### src/rtl/infifo_thread_scheduler.sv
// Packet scheduler between the input small FIFO and the per-thread input FIFOs.
// Grants free threads round-robin, steers whole packets to them and tracks busy state.
module infifo_thread_scheduler #(
    parameter int SEL_W       = 3,
    parameter int NUM_THREADS = 2**SEL_W,
    parameter int CNT_W       = 32
) (
    input  logic                   clk,
    input  logic                   reset,
    input  logic                   pkt_valid,
    input  logic                   pkt_lastword,
    input  logic [NUM_THREADS-1:0] thread_done,
    output logic                   fifo_rd,
    output logic                   fifowrite_out,
    output logic                   firstword_out,
    output logic                   enable_cpu_out,
    output logic [SEL_W-1:0]       thread_sel,
    output logic [NUM_THREADS-1:0] thread_busy,
    output logic                   all_busy,
    output logic [CNT_W-1:0]       pkt_count
);

    typedef enum logic [1:0] {
        IDLE     = 2'd0,
        READY    = 2'd1,
        XFER     = 2'd2,
        DISPATCH = 2'd3
    } state_t;

    state_t                 state_r;
    state_t                 state_nxt_s;
    logic [SEL_W-1:0]       thread_sel_r;
    logic [SEL_W-1:0]       rr_ptr_r;
    logic [SEL_W-1:0]       free_idx_s;
    logic                   free_found_s;
    logic [NUM_THREADS-1:0] thread_busy_r;
    logic [NUM_THREADS-1:0] busy_nxt_s;
    logic                   all_busy_r;
    logic [CNT_W-1:0]       pkt_count_r;

    assign thread_sel  = thread_sel_r;
    assign thread_busy = thread_busy_r;
    assign all_busy    = all_busy_r;
    assign pkt_count   = pkt_count_r;

    // First free thread searching upward from rr_ptr+1; only registered busy is consulted.
    always_comb begin : rr_search
        logic [SEL_W-1:0] idx_v;
        free_found_s = 1'b0;
        free_idx_s   = '0;
        idx_v        = '0;
        for (int i = 1; i <= NUM_THREADS; i++) begin
            idx_v = rr_ptr_r + SEL_W'(i);
            if (!free_found_s && !thread_busy_r[idx_v]) begin
                free_found_s = 1'b1;
                free_idx_s   = idx_v;
            end else begin
                free_found_s = free_found_s;
            end
        end
    end

    // Next-state and strobe decode.
    always_comb begin
        state_nxt_s    = state_r;
        fifo_rd        = 1'b0;
        fifowrite_out  = 1'b0;
        firstword_out  = 1'b0;
        enable_cpu_out = 1'b0;
        case (state_r)
            IDLE: begin
                if (free_found_s) begin
                    state_nxt_s = READY;
                end else begin
                    state_nxt_s = IDLE;
                end
            end
            READY: begin
                fifo_rd       = pkt_valid;
                fifowrite_out = pkt_valid;
                firstword_out = pkt_valid;
                if (pkt_valid && pkt_lastword) begin
                    state_nxt_s = DISPATCH;
                end else if (pkt_valid) begin
                    state_nxt_s = XFER;
                end else begin
                    state_nxt_s = READY;
                end
            end
            XFER: begin
                fifo_rd       = pkt_valid;
                fifowrite_out = pkt_valid;
                if (pkt_valid && pkt_lastword) begin
                    state_nxt_s = DISPATCH;
                end else begin
                    state_nxt_s = XFER;
                end
            end
            DISPATCH: begin
                enable_cpu_out = 1'b1;
                state_nxt_s    = IDLE;
            end
            default: begin
                state_nxt_s = IDLE;
            end
        endcase
    end

    // Done pulses clear busy bits; a same-cycle dispatch to that thread wins.
    always_comb begin
        busy_nxt_s = thread_busy_r & ~thread_done;
        if (state_r == DISPATCH) begin
            busy_nxt_s[thread_sel_r] = 1'b1;
        end else begin
            busy_nxt_s = busy_nxt_s;
        end
    end

    // State, grant, round-robin pointer, busy flags and packet counter.
    always_ff @(posedge clk) begin
        if (reset) begin
            state_r       <= IDLE;
            thread_sel_r  <= '0;
            rr_ptr_r      <= '1;
            thread_busy_r <= '0;
            all_busy_r    <= 1'b0;
            pkt_count_r   <= '0;
        end else begin
            state_r       <= state_nxt_s;
            thread_busy_r <= busy_nxt_s;
            all_busy_r    <= &busy_nxt_s;
            if (state_r == IDLE && free_found_s) begin
                thread_sel_r <= free_idx_s;
            end
            if (state_r == DISPATCH) begin
                rr_ptr_r    <= thread_sel_r;
                pkt_count_r <= pkt_count_r + CNT_W'(1);
            end
        end
    end

endmodule

### config.mk
export PLATFORM = asap7
export DESIGN_NAME = infifo_thread_scheduler
export DESIGN_NICKNAME = d
export VERILOG_FILES = /design/src/rtl/infifo_thread_scheduler.sv
export SDC_FILE = /design/constraint.sdc
export NUM_CORES = 1
export LEC_CHECK = 0
export BUFFER_PORTS_ARGS = -buffer_cell BUFx2_ASAP7_75t_R
export CAP_MARGIN = 5
export CORE_UTILIZATION = 39
export CORNER = WC
export CTS_CLUSTER_SIZE = 20
export DETAILED_ROUTE_END_ITERATION = 8
export GPL_TIMING_DRIVEN = 0
export SYNTH_ARGS = -nofsm -noshare
export SYNTH_HDL_FRONTEND = slang
export SYNTH_SLANG_ARGS = --single-unit
### constraint.sdc
# times in ps, capacitances in fF
create_clock -name clk -period 857 [get_ports clk]
set_input_delay 171.4 -clock clk [delete_from_list [all_inputs] [get_ports clk]]
set_output_delay 171.4 -clock clk [all_outputs]
set_load 1 [all_outputs]
==> summary.md, run 1 <==
| Metric | Value |
|---|---|
| Residual DRC count | `0` |
| Global-route wire length before repair | `1.39 mm` |
| Post_cts resized | `0` |
| Status | `complete, no violations` |
| Rows | `38` |
| Period utilization | `0.780` |
| CTS Sinks | `49` |
| Arr. time, crit path | `733 ps` |
| Leakage | `714 nW` |
| Clk slew on worst S/H paths | `69 ps` |
| Syn_nets | `between 300 and 400` |
| Vias in the first global route | `between 3k and 4k` |
| Fin crit period | `668 ps` |
| Synth top area share | `0.333` |
| Placer Congestion | `between 0.5 and 0.6` |
| Pwr dens | `1970 nW/um2` |
| Max_slew headroom | `0.694` |
| Slew @ Worst Pin | `97.8 ps` |
| Area contributors post-synth | `DFFHQNx1, NAND2x1, AND3x1` |
| GR Overflow Total | `0` |
| Setup skew after layout | `10.8 ps` |
| Register Area | `14.3 um2` |
| Largest net degree at the start of global routing | `15` |
| Ratio of cells with drive above 1 in the final layout | `0.373` |
| Clock Tree Buf Depth | `2` |
| Total Wirelength | `864 um` |
| Post-CTS Hold Buffers | `0` |
| Critical path startpoint category | `flip-flop` |
| Post-DP HPWL | `691 um` |
| Core area | `107 um2` |
| Initial core utilization | `0.401` |
| CTS buffer count | `5` |
| CP Max Fanout | `10` |
| Iteration-0 DRC Markers | `47` |
| WL/cell | `1.70 um` |
| Syn Area/Cell | `0.118 um2` |
| Unrepaired setup endpoints after global routing | `no` |
| Type of the worst setup path | `reg2reg` |
| Yosys warns | `1` |
| Gate Count Post-Synth | `approximately 370` |
| Critical Path End Type | `flip-flop` |
| Drt pass-1 iters | `2` |
| Die Y-Extent | `12.5 um` |
| FMAX | `around 1.5 GHz` |
| Post-CTS Setup Repair Bufs | `0` |
| H-tree levels | `2` |
| Die width | `12.5 um` |
| Number of port buffers | `59` |
| Skew-Pair Late Insertion Delay | `~87 ps` |
| Worst EP required | `922 ps` |
| Total track usage | `0.0688` |
| Number of max-cap violations | `0` |
| Final antenna-violating net count | `0` |
| Synth cell types | `30` |
| HP Class | `reg2reg` |
| CTS tree | `built` |
| Fin nets | `443` |
| Final setup vio count | `0` |
| Area of the multi-input gates | `roughly 25 um2` |
| Worst setup margin | `189 ps` |
| # diodes | `0` |
| Count of state elements after synthesis | `49` |
| Setup TNS Final | `0 ps` |
| Sequential area share after synthesis | `0.333` |
| Via count | `between 3k and 4k` |
| Area of the mapped netlist | `42.9 um2` |
| Vias per cell | `6.38` |
| I/O pins | `60` |
| Min Hold Slack | `between 100 and 150 ps` |
| Dpl ws | `205 ps` |
| Clk root buf | `BUFx2` |
| Area leader, netlist | `DFFHQNx1` |
| Die area | `156 um2` |
| Fin. Hold Viols | `0` |
| Area grow syn2layout | `16.6%` |
| Slew Limit Fails | `0` |
| Max VDD drop | `863 uV` |
| Fillers | `~600` |
-- registers in the layout, indices dropped and copies added, names as in the netlist --
name and cells:
pkt_count 32, all_busy 1, state_r 2, rr_ptr_r 3, thread_busy 8, thread_sel 3
-- logic make-up after synthesis --
| group | share of synthesized area |
|---|---|
| AO/OA/AOI/OAI | 0.207 |
| XOR/XNOR | 0.0415 |
| buffers and inverters | 0.0894 |
| flip-flops | 0.333 |
| AND/OR/NAND/NOR | 0.330 |
-- synth_stat cells, drive strengths merged --
library cell,n
INV,55
DFFHQN,49
NAND2,40
AND3,30
OR3,25
AND2,20
BUF,19
OR2,15
OA211,14
AO21,13
OAI21,12
OA21,11
NOR2,10
XNOR2,9
AND4,7
AOI211,6
OAI22,5
OR4,5
AOI21,4
OA22,4
AO22,2
NOR3,2
OR5,2
XOR2,2
AND5,1
AO221,1
AO32,1
OA31,1
-- metal layers --
layer	part of all wire	up-vias	wire length, um	track usage
M4	0.067	36	58	0.0223
M1	-	1350	-	-
M7	0	-	0	0
M2	0.44	1728	380	0.168
M6	0	0	0	0
M3	0.46	126	395	0.129
M5	0.035	0	30	0.0179
-- stage by stage --
stage                      util  power (W)  instances  area (um2)
after detailed placement  0.462  0.0000765        500        49.4
after global placement    0.462  0.0000765        500        49.4
after floorplan               -  0.0000728        365        42.9
final                     0.468  0.0000986        508        50.1
after global routing      0.468   0.000102        508        50.1
after CTS                 0.468  0.0000992        508        50.1
-- power by group --
part / switching, W / internal (W) / leakage [nW]
logic: 0.00000975 / 0.00000869 / 579
registers: 0.000000866 / 0.0000543 / 126
clock network: 0.0000167 / 0.00000765 / 8.60
total: 0.0000273 / 0.0000706 / 714
-- critical path, cell delays in order, from the launching register on --
cell and delay [ps]:
DFFHQNx1 124, BUFx2 72, BUFx2 70, OAI21x1 35, AOI211x1 43, AND5x1 68
AND4x1 61, AO21x1 64, AND2x2 45, AO32x1 35, BUFx2 27
-- cells in the final DEF, fill, tap and decap left out, drive strengths merged --
master and count:
XNOR2 9, NOR2 10, XOR2 2, OR4 5
BUF 85, OA21 11, INV 56, AO221 1
AO21 13, NAND2 40, OR2 15, OAI21 12
NOR3 2, OAI22 5, AND5 1, OA211 14
DFFHQN 49, OA22 4, OR3 25, AND3 30
AO32 1, AOI211 6, OA31 1, AND4 7
AOI21 4, AO22 2, AND2 20, OR5 2
-- layout make-up --
type                            instances  share of cell area
Multi-Input combinational cell        242               0.495
Inverter                               55              0.0481
Clock inverter                          1             0.00146
Buffer                                 19              0.0285
Sequential cell                        49               0.285
Timing Repair Buffer                   59              0.0859
Clock buffer                            7              0.0111
Tap cell                               76              0.0443
-- path summary, 6_finish.rpt --
kind,start,cells past startpoint,slack [ps],to
max reg2reg,rr_ptr_r[1],10,189,thread_sel[0]
min reg2reg,pkt_count[11],2,101,pkt_count[11]
min,pkt_count[11],2,101,pkt_count[11]
max,rr_ptr_r[1],10,189,thread_sel[0]
(Power assumes the default switching activity.)
==> inputs of run 2 (changes only) <==
ABC_AREA = 1   (was default)
clock period = 685 ps   (was 857 ps; I/O delays follow)
==> run 2 against run 1 <==
  * Clock power is 66% higher
  * Via count is 9.0% higher
  * Routed wire length grew 10%
  * Sequential power up 35%
==> summary.md, run 2 <==
| Metric | Value |
|---|---|
| Status | `complete, no violations` |
| Commonest non-fill, non-tap cells in the layout | `INVx1, BUFx2, NAND2x1, DFFHQNx1, NOR2x1` |
| Post-DP HPWL | `781 um (+13%)` |
| Power Total | `0.000185 W (+87%)` |
| Residual DRC count | `0 (unchanged)` |
| Sequential area share after synthesis | `0.299 (-0.0339)` |
| Core area | `119 um2 (+11%)` |
| Commonest non-fill, non-tap cell in the layout | `INVx1` |
| Slew Limit Fails | `0 (unchanged)` |
| Total track usage | `0.0715 (+0.00271)` |
| Vias per cell | `6.14 (-3.7%)` |
| Post_cts resized | `0 (unchanged)` |
| Total Wirelength | `952 um (+10%)` |
| Max_slew headroom | `0.547 (-0.147)` |
| Slew @ Worst Pin | `145 ps (+47.1 ps)` |
| Syn Area/Cell | `0.112 um2 (-5.0%)` |
| Worst EP required | `767 ps (-155 ps)` |
| Post-CTS Setup Repair Bufs | `0 (unchanged)` |
| Via count | `3533 (+9.0%)` |
| CTS tree | `built` |
| Clock Tree Buf Depth | `2 (unchanged)` |
| Type of the worst setup path | `reg2reg` |
| Clk root buf | `BUFx4` |
| M3 WL | `458 um (+16%)` |
| Critical Path End Type | `flip-flop` |
| Area grow syn2layout | `15.9%` |
| Initial core utilization | `0.402 (about the same)` |
| Iteration-0 DRC Markers | `55 (+17%)` |
| GR Overflow Total | `0 (unchanged)` |
| Top cells by count, synth | `INVx1, NAND2x1, DFFHQNx1, NOR2x1` |
| Arr. time, crit path | `648 ps (-86 ps)` |
| Area leader, netlist | `DFFHQNx1` |
| HP Class | `reg2reg` |
| Pwr dens | `3340 nW/um2 (+69%)` |
| Synth top area share | `0.299 (-0.0339)` |
| Fin crit period | `565 ps (-103 ps)` |
| Fin nets | `506 (+14%)` |
| Vias in the first global route | `3498 (+13%)` |
| Global-route wire length before repair | `1.57 mm (+13%)` |
| Rows | `40 (+5.3%)` |
| CTS Sinks | `49 (unchanged)` |
| Largest register FFs | `32 (unchanged)` |
| Fin. Hold Viols | `0 (unchanged)` |
| Ratio of cells with drive above 1 in the final layout | `0.285 (-0.0878)` |
| Synth cell types | `33 (+10%)` |
| Die area | `171 um2 (+9.5%)` |
| Drt pass-1 iters | `2 (unchanged)` |
| Die width | `13.1 um (+4.6%)` |
| Final Cell Area | `55.4 um2 (+11%)` |
| Critical path startpoint category | `flip-flop` |
| Final setup vio count | `0 (unchanged)` |
| Placer Congestion | `0.537 (+1.3%)` |
| CTS buffer count | `5 (unchanged)` |
| Count of state elements after synthesis | `49 (unchanged)` |
| Area contributors post-synth | `DFFHQNx1, NAND2x1, NOR2x1` |
| Routed M4 length | `51 um (-12%)` |
| Skew-Pair Late Insertion Delay | `84 ps (-3 ps)` |
| Area of the mapped netlist | `47.8 um2 (+11%)` |
| Number of port buffers | `59 (unchanged)` |
| Syn_nets | `440 (+17%)` |
| I/O pins | `60 (unchanged)` |
| Final Core Density | `0.465 (-0.00278)` |
| Clk slew on worst S/H paths | `41 ps (-29 ps)` |
| CP Max Fanout | `6 (-4)` |
| Die Y-Extent | `13.1 um (+4.6%)` |
| Setup skew after layout | `5.46 ps (-5.34 ps)` |
| Cell Area, Placed | `54.4 um2 (+10%)` |
| H-tree levels | `2 (unchanged)` |
| FFs w/ async S/R, synth | `0 (unchanged)` |
| Fillers | `685 (+14%)` |
| WL/cell | `1.66 um (-2.7%)` |
| Most frequent cell after synthesis | `INVx1` |
| Final antenna-violating net count | `0 (unchanged)` |
| Wl on M2 | `404 um (+6.3%)` |
| Largest net degree at the start of global routing | `15 (unchanged)` |
| Post-CTS Hold Buffers | `0 (unchanged)` |
| Unrepaired setup endpoints after global routing | `no` |
| Gate Count Post-Synth | `428 (+17%)` |
| # diodes | `0 (unchanged)` |
| Max VDD drop | `1530 uV (+77%)` |
| Period utilization | `0.825 (+0.0459)` |
| FMAX | `1.77 GHz (+18%)` |
| Yosys warns | `1 (unchanged)` |
| Number of max-cap violations | `0 (unchanged)` |
| Setup TNS Final | `0 ps (unchanged)` |
| Leakage | `737 nW (+3.3%)` |
| Main synth FF type | `DFFHQNx1` |
==> run 2: cell types whose count changed after synthesis, sizes merged, moves of 6 or more <==
cell   previous run  this run
AND3             30        23
AO21             13        19
AO32              1         8
AOI21             4        22
INV              55        91
NAND2            40        51
NOR2             10        52
OA211            14         6
OAI21            12        21
OR2              15         0
OR3              25         8
XNOR2             9         2
==> run 2: path summary, 6_finish.rpt <==
path | start | to | slack (ps) | depth (start not counted)
worst min register to register | pkt_count[18] | pkt_count[18] | 79 | 1
worst max register to register | rr_ptr_r[2] | thread_sel[0] | 120 | 12
worst max-delay path | rr_ptr_r[2] | thread_sel[0] | 120 | 12
worst min-delay path | pkt_count[18] | pkt_count[18] | 79 | 1
==> run 2: cell families (layout without fill, tap and decap cells) <==
group / count (synthesis) / after routing / share of synthesized area
AND/OR/NAND/NOR: 175 / 175 / 0.350
flip-flops: 49 / 49 / 0.299
AO/OA/AOI/OAI: 91 / 91 / 0.211
XOR/XNOR: 7 / 7 / 0.0235
buffers and inverters: 106 / 173 / 0.116
==> run 2: worst max-delay path: stages (launching register included) <==
cell and delay (ps):
DFFHQNx1 115, INVx1 56, XOR2x2 58, INVx1 34, AOI21x1 29, NOR2x2 33, NOR3x2 40, NAND3x2 40
NOR3x1 28, AOI21x1 53, INVx3 30, AOI21x1 27, NOR2x1 19
==> run 2: through the flow <==
step / hold WS [ps] / cells / worst slack, ps
floorplan: 75.7 / 428 / 174
global placement: 77.4 / 567 / 121
detailed placement: 78.6 / 567 / 121
CTS: 78.6 / 575 / 118
global route: 84.1 / 575 / 93.4
finish: 78.8 / 575 / 120
==> run 2: per-layer routing <==
metal	up-vias	share of wire	GRT usage
M1	1488	-	-
M2	1868	0.42	0.166
M3	128	0.48	0.143
M4	49	0.054	0.0193
M5	0	0.040	0.0204
M6	0	0	0
M7	-	0	0
==> run 2: power breakdown <==
part | switching, W | internal (W)
clock | 0.0000210 | 0.0000193
sequential | 0.00000331 | 0.0000713
combinational | 0.0000418 | 0.0000274
==> run 2: layout make-up <==
class | count | area, um2 | share of cell area
buffer | 15 | 1.43 | 0.0258
clock buffer | 8 | 0.948 | 0.0171
inverter | 91 | 4.10 | 0.0740
multi-input combinational | 273 | 28.0 | 0.505
sequential | 49 | 14.3 | 0.258
tap | 80 | 2.33 | 0.0421
timing repair buffer | 59 | 4.30 | 0.0777
==> inputs of run 3 (changes only) <==
clock period = 563 ps   (was 685 ps; I/O delays follow)
==> run 3 against run 2 <==
  * Clock skew decreased by 0.098 ps
  * Flip-flop and latch count unchanged
  * Cell count increased by 3.3%
  * Utilization increased by 1.2 points
  * Register-to-register slack got worse by 97 ps
  * Die area unchanged
  * Non-clock buffer count increased by 19
  * Clock-buffer cell count unchanged
  * Total power increased by 24%
  * Worst setup slack got worse by 97 ps
  * Sequential share of layout area decreased by 0.64 points
  * Fmax increased by 4.6%
  * Highest routed layer unchanged
==> summary.md, run 3 (synthesis gave the netlist of run 2 again) <==
| Metric | Value |
|---|---|
| Status | `complete, no violations` |
| Total track usage | `0.0718 (+0.000293)` |
| Fin nets | `525 (+3.8%)` |
| Setup skew after layout | `5.36 ps (-0.0985 ps)` |
| Ratio of cells with drive above 1 in the final layout | `0.313 (+0.0284)` |
| Via count | `3658 (+3.5%)` |
| Hold_sp | `pkt_count[18]` |
| Iteration-0 DRC Markers | `59 (+7.3%)` |
| Worst hold endpoint | `pkt_count[18]` |
| CTS Sinks | `49 (unchanged)` |
| GR Overflow Total | `0 (unchanged)` |
| Max_slew headroom | `0.705 (+0.158)` |
| H-tree levels | `2 (unchanged)` |
| CTS tree | `built` |
| Global-route wire length before repair | `1.58 mm (+0.44%)` |
| Vias per cell | `6.16 (+0.23%)` |
| CP Max Fanout | `10 (+4)` |
| WHS Path Cells | `1 (unchanged)` |
| Core area | `119 um2 (unchanged)` |
| Reg2Reg Setup Slack | `22 ps (-97 ps)` |
| Largest net degree at the start of global routing | `15 (unchanged)` |
| Number of max-cap violations | `0 (unchanged)` |
| Clk root buf | `BUFx4` |
| Number of port buffers | `59 (unchanged)` |
| Rows | `40 (unchanged)` |
| Total Wirelength | `969 um (+1.8%)` |
| Residual DRC count | `0 (unchanged)` |
| HP Class | `reg2reg` |
| Placer Congestion | `0.537 (unchanged)` |
| Clock Tree Buf Depth | `2 (unchanged)` |
| Reg2reg end | `thread_sel[0]` |
| Final Core Density | `0.477 (+0.0118)` |
| Reg2reg start | `rr_ptr_r[1]` |
| Die width | `13.1 um (unchanged)` |
| Drt pass-1 iters | `2 (unchanged)` |
| Die Y-Extent | `13.1 um (unchanged)` |
| Initial core utilization | `0.402 (unchanged)` |
| Skew-Pair Late Insertion Delay | `84 ps (about the same)` |
| Worst EP required | `645 ps (-122 ps)` |
| Worst R2R Path Depth | `13 (+1)` |
| Vias in the first global route | `3509 (+0.31%)` |
| Leakage | `772 nW (+4.7%)` |
| Pwr dens | `4050 nW/um2 (+21%)` |
| Commonest non-fill, non-tap cells in the layout | `BUFx2, INVx1, NAND2x1, DFFHQNx1, NOR2x1` |
| Power Total | `0.000230 W (+24%)` |
| Largest register FFs | `32 (unchanged)` |
| Post-DP HPWL | `781 um (unchanged)` |
| I/O pins | `60 (unchanged)` |
| WL/cell | `1.63 um (-1.5%)` |
| Critical path startpoint category | `flip-flop` |
| Fin crit period | `541 ps (-24.6 ps)` |
| Slew Limit Fails | `0 (unchanged)` |
| Period utilization | `0.961 (+0.135)` |
| Final antenna-violating net count | `0 (unchanged)` |
| Type of the worst setup path | `reg2reg` |
| CTS buffer count | `5 (unchanged)` |
| Max VDD drop | `1850 uV (+21%)` |
| Arr. time, crit path | `623 ps (-24 ps)` |
| Clk slew on worst S/H paths | `41 ps (about the same)` |
| Final setup vio count | `0 (unchanged)` |
| Fin. Hold Viols | `0 (unchanged)` |
| # diodes | `0 (unchanged)` |
| FMAX | `1.85 GHz (+4.6%)` |
| Area grow syn2layout | `18.8%` |
| Die area | `171 um2 (unchanged)` |
| Critical Path End Type | `flip-flop` |
| Commonest non-fill, non-tap cell in the layout | `BUFx2` |
| Slew @ Worst Pin | `94.3 ps (-50.5 ps)` |
==> run 3: changes by cell type in the layout (fill, tap and decap cells not counted) <==
cell and change:
BUFx2 +19, INVx1 -1, INVx2 +1
==> run 3: what timing repair did <==
item,4_1_cts,5_1_grt
hold buffers,0,0
setup buffers,2,17
endpoints found under the setup margin,1,11
pin swaps,0,6
resized for setup,0,1
==> run 3: how the worst max path moves through the flow <==
stage	startpoint	to	slack [ps]	cells past startpoint
3_5_place_dp	rr_ptr_r[2]	thread_sel[0]	-0.7	12
6_report	rr_ptr_r[1]	thread_sel[0]	22	13
4_1_cts	state_r[1]	pkt_count[27]	3	10
5_1_grt	rr_ptr_r[1]	thread_sel[0]	-0.5	13
2_1_floorplan	rr_ptr_r[2]	thread_sel[1]	52	11
3_3_place_gp	rr_ptr_r[2]	thread_sel[0]	-1	12
==> run 3: worst max-delay path, cell delays in order (launching register included) <==
cell and delay, ps:
DFFHQNx1 97, BUFx12f 41, NAND2x1 19, XOR2x2 50, INVx1 34, AOI21x1 29
NOR2x2 32, NOR3x2 37, NAND3x2 41, NOR3x1 28, AOI21x1 52, INVx3 29
AOI21x1 27, NOR2x1 19
==> run 3: routing by layer <==
layer	vias up	GRT usage	routed length, um
M6	0	0	0
M4	49	0.0193	51
M2	1955	0.167	413
M5	0	0.0204	38
M7	-	0	0
M3	128	0.143	465
M1	1526	-	-
==> run 3: cell type report <==
cell class,count,area (um2)
Clock buffer,8,0.948
Inverter,91,4.11
Multi-Input combinational cell,273,28.0
Tap cell,80,2.33
Fill cell,693,62.2
Sequential cell,49,14.3
Timing Repair Buffer,78,5.69
Buffer,15,1.43
==> run 3: metrics by stage <==
| step | setup WS (ps) | instances | cell area, um2 | setup TNS, ps | hold WS (ps) |
|---|---|---|---|---|---|
| finish | 22.2 | 594 | 56.8 | 0 | 78.8 |
| global route | -0.513 | 594 | 56.8 | -0.513 | 83.8 |
| CTS | 3.21 | 577 | 55.5 | 0 | 78.6 |
| detailed placement | -0.678 | 567 | 54.4 | -0.678 | 78.6 |
| global placement | -1.39 | 567 | 54.4 | -1.39 | 77.4 |
| floorplan | 51.5 | 428 | 47.8 | 0 | 75.7 |
==> run 3: where the power goes <==
part	internal, W	switching (W)	total, W	leakage (nW)
logic	0.0000368	0.0000525	0.0000900	629
clock network	0.0000234	0.0000258	0.0000493	16.3
registers	0.0000868	0.00000373	0.0000906	126
